--- config.mk ---
export PLATFORM = asap7
export DESIGN_NAME = data_cache
export DESIGN_NICKNAME = d
export VERILOG_FILES = /design/src/rtl/dcache_pkg.sv /design/src/rtl/dcache_store.sv /design/src/rtl/data_cache.sv
export SDC_FILE = /design/constraint.sdc
export NUM_CORES = 2
export LEC_CHECK = 0
export BUFFER_PORTS_ARGS = -buffer_cell BUFx2_ASAP7_75t_R
export CORE_MARGIN = 0.5
export CORE_UTILIZATION = 40
export CORNER = TC
export CTS_CLUSTER_SIZE = 16
export DETAILED_ROUTE_END_ITERATION = 8
export GPL_ROUTABILITY_DRIVEN = 0
export PLACE_DENSITY = 0.65
export RECOVER_POWER = 50
export SLEW_MARGIN = 20
export SYNTH_ARGS = -nofsm -noshare
export SYNTH_HDL_FRONTEND = slang
export SYNTH_SLANG_ARGS = --single-unit
--- constraint.sdc ---
# times in ps, capacitances in fF
create_clock -name clk -period 1380 [get_ports clk]
set_input_delay 414 -clock clk [delete_from_list [all_inputs] [get_ports clk]]
set_output_delay 414 -clock clk [all_outputs]
set_load 2 [all_outputs]
--- src/rtl/dcache_pkg.sv ---
// dcache_pkg: shared state, access-size decoding and store lane helpers
// for the direct-mapped write-through data cache.
package dcache_pkg;

    typedef enum logic [1:0] {
        IDLE,
        REFILL,
        WRITE
    } state_t;

    typedef enum logic [1:0] {
        SZ_B,
        SZ_H,
        SZ_W
    } size_t;

    localparam logic [2:0] MODE_B  = 3'b000;
    localparam logic [2:0] MODE_H  = 3'b001;
    localparam logic [2:0] MODE_W  = 3'b010;
    localparam logic [2:0] MODE_BU = 3'b100;
    localparam logic [2:0] MODE_HU = 3'b101;

    // Unlisted funct3 codes collapse to a full word access.
    function automatic size_t size_of(input logic [2:0] mode);
        size_t s;
        unique case (1'b1)
            (mode == MODE_B), (mode == MODE_BU): s = SZ_B;
            (mode == MODE_H), (mode == MODE_HU): s = SZ_H;
            default: s = SZ_W;
        endcase
        return s;
    endfunction

    function automatic logic [31:0] lane_rep(
        input logic [2:0]  mode,
        input logic [31:0] d
    );
        logic [31:0] r;
        unique case (size_of(mode))
            SZ_B:    r = {4{d[7:0]}};
            SZ_H:    r = {2{d[15:0]}};
            default: r = d;
        endcase
        return r;
    endfunction

    function automatic logic [3:0] strobe(
        input logic [2:0] mode,
        input logic [1:0] off
    );
        logic [3:0] s;
        unique case (size_of(mode))
            SZ_B:    s = 4'b0001 << off;
            SZ_H:    s = off[1] ? 4'b1100 : 4'b0011;
            default: s = 4'b1111;
        endcase
        return s;
    endfunction

endpackage

--- src/rtl/dcache_store.sv ---
// dcache_store: tag, valid and data arrays with a combinational read
// port, a byte-enabled word write, a line-fill port and async valid clear.
module dcache_store
    import dcache_pkg::*;
#(
    parameter int WIDTH      = 32,
    parameter int SETS       = 16,
    parameter int LINE_WORDS = 4,
    parameter int IW         = $clog2(SETS),
    parameter int WW         = $clog2(LINE_WORDS),
    parameter int TW         = WIDTH - 2 - IW - WW
) (
    input  logic             clk,
    input  logic             rst,
    input  logic [IW-1:0]    index,
    input  logic [WW-1:0]    word,
    output logic [TW-1:0]    rd_tag,
    output logic             rd_valid,
    output logic [WIDTH-1:0] rd_data,
    input  logic             wr_en,
    input  logic [WIDTH/8-1:0] wr_be,
    input  logic [WIDTH-1:0] wr_data,
    input  logic             fill_en,
    input  logic             fill_last,
    input  logic [WW-1:0]    fill_word,
    input  logic [TW-1:0]    fill_tag,
    input  logic [WIDTH-1:0] fill_data
);

    logic [TW-1:0]    tags [SETS];
    logic [WIDTH-1:0] data [SETS][LINE_WORDS];
    logic [SETS-1:0]  valid;

    assign rd_tag   = tags[index];
    assign rd_valid = valid[index];
    assign rd_data  = data[index][word];

    always_ff @(posedge clk or negedge rst) begin
        if (!rst) begin
            valid <= '0;
        end else if (fill_en && fill_last) begin
            valid[index] <= 1'b1;
        end
    end

    // Payload arrays carry no reset; valid alone qualifies them.
    always_ff @(posedge clk) begin
        if (fill_en) begin
            data[index][fill_word] <= fill_data;
            if (fill_last) begin
                tags[index] <= fill_tag;
            end
        end else if (wr_en) begin
            for (int b = 0; b < WIDTH / 8; b++) begin
                if (wr_be[b]) begin
                    data[index][word][b*8 +: 8] <= wr_data[b*8 +: 8];
                end
            end
        end
    end

endmodule

--- src/rtl/data_cache.sv ---
// data_cache: direct-mapped, write-through, no-write-allocate cache
// between the core load/store path and a handshaked word memory.
module data_cache
    import dcache_pkg::*;
#(
    parameter int WIDTH      = 32,
    parameter int SETS       = 16,
    parameter int LINE_WORDS = 4
) (
    input  logic             clk,
    input  logic             rst,
    input  logic             req,
    input  logic             we,
    input  logic [2:0]       modeBU,
    input  logic [WIDTH-1:0] addr,
    input  logic [WIDTH-1:0] wdata,
    output logic [WIDTH-1:0] rdata,
    output logic             stall,
    output logic             mem_req,
    output logic             mem_we,
    output logic [WIDTH-1:0] mem_addr,
    output logic [WIDTH-1:0] mem_wdata,
    output logic [3:0]       mem_wstrb,
    input  logic             mem_ack,
    input  logic [WIDTH-1:0] mem_rdata
);

    localparam int IW = $clog2(SETS);
    localparam int WW = $clog2(LINE_WORDS);
    localparam int TW = WIDTH - 2 - IW - WW;
    localparam logic [WW-1:0] LAST = WW'(LINE_WORDS - 1);

    state_t           state;
    logic [WW-1:0]    cnt;
    logic [WW-1:0]    cnt_nx;
    logic             wdone;

    logic [1:0]       off;
    logic [WW-1:0]    word;
    logic [IW-1:0]    index;
    logic [TW-1:0]    tag;

    logic [TW-1:0]    tag_q;
    logic             tag_v;
    logic             hit;
    logic [WIDTH-1:0] line_word;
    logic [WIDTH-1:0] sh;
    logic [WIDTH-1:0] ext;

    logic             fill_en;
    logic             wr_en;

    assign off    = addr[1:0];
    assign word   = addr[2 +: WW];
    assign index  = addr[2+WW +: IW];
    assign tag    = addr[WIDTH-1 -: TW];
    assign hit    = tag_v && (tag_q == tag);
    assign cnt_nx = cnt + WW'(1);

    assign fill_en = (state == REFILL) && mem_ack;
    assign wr_en   = (state == WRITE) && mem_ack && hit;

    dcache_store #(
        .WIDTH      (WIDTH),
        .SETS       (SETS),
        .LINE_WORDS (LINE_WORDS)
    ) u_store (
        .clk       (clk),
        .rst       (rst),
        .index     (index),
        .word      (word),
        .rd_tag    (tag_q),
        .rd_valid  (tag_v),
        .rd_data   (line_word),
        .wr_en     (wr_en),
        .wr_be     (mem_wstrb),
        .wr_data   (mem_wdata),
        .fill_en   (fill_en),
        .fill_last (cnt == LAST),
        .fill_word (cnt),
        .fill_tag  (tag),
        .fill_data (mem_rdata)
    );

    // Misaligned halves/words are force-aligned by the shift amount.
    always_comb begin
        unique case (size_of(modeBU))
            SZ_B:    sh = line_word >> {off, 3'b000};
            SZ_H:    sh = line_word >> {off[1], 4'b0000};
            default: sh = line_word;
        endcase
    end

    always_comb begin
        unique case (1'b1)
            (modeBU == MODE_B):  ext = {{(WIDTH-8){sh[7]}}, sh[7:0]};
            (modeBU == MODE_BU): ext = {{(WIDTH-8){1'b0}}, sh[7:0]};
            (modeBU == MODE_H):  ext = {{(WIDTH-16){sh[15]}}, sh[15:0]};
            (modeBU == MODE_HU): ext = {{(WIDTH-16){1'b0}}, sh[15:0]};
            default:             ext = line_word;
        endcase
    end

    assign rdata = (state == IDLE && req && !we && hit) ? ext : '0;

    // wdone releases the held store for one cycle after its ack,
    // so the core can advance instead of re-issuing the write.
    always_comb begin
        stall = (state != IDLE) || (req && (we ? !wdone : !hit));
    end

    always_ff @(posedge clk or negedge rst) begin
        if (!rst) begin
            state     <= IDLE;
            cnt       <= '0;
            wdone     <= 1'b0;
            mem_req   <= 1'b0;
            mem_we    <= 1'b0;
            mem_addr  <= '0;
            mem_wdata <= '0;
            mem_wstrb <= '0;
        end else begin
            wdone <= 1'b0;
            unique case (state)
                IDLE: begin
                    if (req && we && !wdone) begin
                        state     <= WRITE;
                        mem_req   <= 1'b1;
                        mem_we    <= 1'b1;
                        mem_addr  <= {addr[WIDTH-1:2], 2'b00};
                        mem_wdata <= lane_rep(modeBU, wdata);
                        mem_wstrb <= strobe(modeBU, off);
                    end else if (req && !we && !hit) begin
                        state    <= REFILL;
                        cnt      <= '0;
                        mem_req  <= 1'b1;
                        mem_we   <= 1'b0;
                        mem_addr <= {addr[WIDTH-1:2+WW], {WW{1'b0}}, 2'b00};
                    end
                end
                REFILL: begin
                    if (mem_ack) begin
                        cnt      <= cnt_nx;
                        mem_addr <= {addr[WIDTH-1:2+WW], cnt_nx, 2'b00};
                        if (cnt == LAST) begin
                            state   <= IDLE;
                            mem_req <= 1'b0;
                        end
                    end
                end
                WRITE: begin
                    if (mem_ack) begin
                        state     <= IDLE;
                        wdone     <= 1'b1;
                        mem_req   <= 1'b0;
                        mem_we    <= 1'b0;
                        mem_wstrb <= '0;
                    end
                end
                default: state <= IDLE;
            endcase
        end
    end

endmodule

==> metrics.txt <==
Finished Cell Area 1802 um^2; post-route minimum period 1399 ps; Min-Delay Endpoint u_store.data[12][100]; setup tns final -46.35 ps; final hold vios 0; WP buf/inv 5; Die H 67.12 um; clk root buf BUFx16f; commonest non-fill, non-tap cell in the layout DFFHQNx1; fmax around 700 MHz; DRT iter0 DRCs 3097; hold buffers post-CTS 0; worst skew pair latency 130 ps; fin nets 12690; failing checks slew limit, setup timing; gr ovfl total 0; Final Worst Setup Slack -19.47 ps; clock sinks around 2500; CP max FO 106; M3 routed WL 24260 um; vias in the first global route 104000; fin. max-slew vios 47; post-synthesis instance total 13130; path depth of the worst reg2reg path 12; first-pass GRT wire length just over 70000 um; WP data arrival 985 ps; FF-to-FF Start u_store.tags[5][8]; Slew headroom -0.07051; CP max stage delay 74 ps; # diodes 0; Worst Path Class, Setup primary input to primary output; Slowest-stage cell, CP OA211x2; crit share post-route 1.014; register area share after synthesis 0.4249; Power Density 4117 nW/um^2; CTS Buffer Depth 4; M2 Wirelength about 19000 um; Worst Hold Launch u_store.data[12][100]; max-cap violation count 0; clk slew on worst S/H paths 13 ps; Die Area 4505 um^2; Rows 244; CTS tree built; Post-Syn Area per Cell 0.1331 um^2; initial core utilization 0.4019; total routed wirelength a little over 50000 um; startpoint types primary input; GRT Overall Usage 0.1323; Slew @ Worst Pin 342.6 ps; wire per inst 3.883 um; commonest cells after routing, fill and taps aside DFFHQNx1, INVx1, OAI22x1; reg2reg setup slack approximately 570 ps; Cell Area, Synth 1749 um^2; Post-DP Area 1720 um^2; Die W 67.12 um; capturing point of the worst reg2reg path u_store.data[1][38]; Pleak 1680 nW; synth-to-layout area growth 3.057%; total core area between 4000 and 5000 um^2; flops & latches, synth 2521; hold crit path type register to register; VDD IR max 1.728 mV; final setup vio count 4; RSZ-0062 raised after global routing no; top-level port count 207; yosys warns 1; share of cells above drive strength 1 0.2510; Distinct cells, synth 48; hpwl dp 33020 um; largest net degree at the start of global routing 107; Crit path required time 966 ps; status finished with violations; CTS HTree Levels 4; IO buf count approximately 200; max layer used M6; Post-route DRC 0; routed wl M4 between 7000 and 8000 um; final setup skew between 10 and 15 ps; Top delay family on crit path simple AND/OR/NAND/NOR gates; vias per cell ~9.5; CP endpoint kind primary output; hold depth 1; drt pass-1 iters 8; cell breakdown of the critical path BUFx8, BUFx6f, BUFx10, BUFx24, OA211x2, OR3x1, AND3x1, OR4x1, AND4x1, AND2x2, OR3x1, AND4x1, OA21x2, BUFx2; total CTS buffers 179; vias ~130k; ANT nets after route 0
==> layout make-up <==
class | count | area [um^2]
clock buffer | 205 | 79.48
clock inverter | 7 | 1.895
fill | 20390 | 2549
inverter | 1553 | 68.25
multi-input combinational | 7712 | 832.9
sequential | 2521 | 742.9
tap | 734 | 21.40
tie | 91 | 3.980
timing repair buffer | 527 | 51.31
==> repair_timing <==
item,4_1_cts,5_1_grt
setup buffers,0,2
gates resized for setup,0,0
setup endpoints to repair,0,1
==> Yosys cell counts, drive strengths merged <==
cell type / n / area [um^2]
AND4: 62 / 6.328
OAI21: 28 / 3.266
XOR2: 14 / 2.245
OR4: 119 / 12.15
OAI22: 1541 / 224.7
NAND3: 3 / 0.4811
AND3: 187 / 16.36
AND5: 14 / 3.732
OR2: 38 / 3.324
AO221: 12 / 1.750
OR3: 365 / 31.93
AND2: 123 / 10.82
DFFASRHQN: 89 / 33.74
OA31: 1 / 0.2187
AO33: 28 / 4.082
AO222: 1 / 0.1750
TIEHI: 1 / 0.04374
BUF: 1346 / 103.3
OR5: 13 / 1.516
AO21: 1084 / 94.83
NAND2: 1285 / 112.4
NOR2: 419 / 36.71
AO211: 1 / 0.2333
OA211: 1191 / 138.9
TIELO: 1 / 0.04374
AO32: 4 / 0.4666
OA21: 1000 / 102.1
AOI21: 26 / 3.033
AOI22: 101 / 14.73
DFFHQN: 2432 / 709.2
INV: 1553 / 68.02
AO22: 18 / 2.362
XNOR2: 11 / 1.764
OA33: 9 / 1.312
OA22: 1 / 0.1458
NOR3: 10 / 1.735
AOI211: 3 / 0.5249
==> sequential cells by signal, summed over array words and instances (netlist names) <==
signal,cells
mem_addr,30
cnt,2
mem_req,1
state,2
wdone,1
mem_wstrb,4
u_store.valid,16
u_store.data,2048
mem_wdata,32
u_store.tags,384
mem_we,1
==> metrics by stage <==
stage	hold slack, ps	util	std cells	setup WS, ps	power [W]
2_1_floorplan	50.82	-	13220	58.47	0.005081
3_3_place_gp	52.22	0.3950	13110	34.65	0.005347
3_5_place_dp	52.41	0.3954	13110	32.46	0.005354
4_1_cts	52.72	0.4141	13320	31.46	0.007405
5_1_grt	53.23	0.4142	13350	2.986	0.007587
6_report	52.60	0.4142	13350	-19.47	0.007420
==> power breakdown <==
| part | internal, W | total, W | switching, W |
|---|---|---|---|
| Clock | 0.00130 | 0.00211 | 0.000805 |
| Combinational | 0.000799 | 0.00159 | 0.000788 |
| Sequential | 0.00328 | 0.00372 | 0.000441 |
==> per-layer routing <==
| layer | GRT usage | vias up |
|---|---|---|
| M7 | 0 | - |
| M5 | 0.02354 | 16 |
| M4 | 0.04392 | 848 |
| M6 | 0 | 0 |
| M1 | - | 44400 |
| M3 | 0.2611 | 9633 |
| M2 | 0.3179 | 71890 |
==> worst register-to-register path, stage delays in order (launching register included) <==
cell      delay, ps
DFFHQNx1         59
NAND2x1          11
OA211x2          36
AO21x1           27
AO22x1           28
AO222x2          41
AO21x1           23
OR4x1            56
NOR3x2           21
BUFx2            79
AND5x1          230
AOI22x1         122
OAI22x1          50
==> worst max path at each step <==
stage | startpoint | to | slack [ps] | cells after the start
2_1_floorplan | addr[4] | rdata[4] | 58 | 18
3_3_place_gp | addr[5] | rdata[30] | 35 | 15
3_5_place_dp | addr[5] | rdata[30] | 32 | 15
4_1_cts | addr[5] | rdata[30] | 31 | 15
5_1_grt | addr[4] | rdata[6] | 3 | 14
6_report | addr[4] | rdata[6] | -19 | 14
==> cells by family (layout without fill, tap and decap cells) <==
kind of cell           after synthesis  in the layout  share of synthesized area
flip-flops                        2521           2521                     0.4249
AO/OA/AOI/OAI                     5049           5049                     0.3390
XOR/XNOR                            25             25                   0.002293
AND/OR/NAND/NOR                   2638           2638                     0.1358
buffers and inverters             2899           2292                    0.09800
other                                2             91                 0.00005003
(Power assumes the default switching activity.)
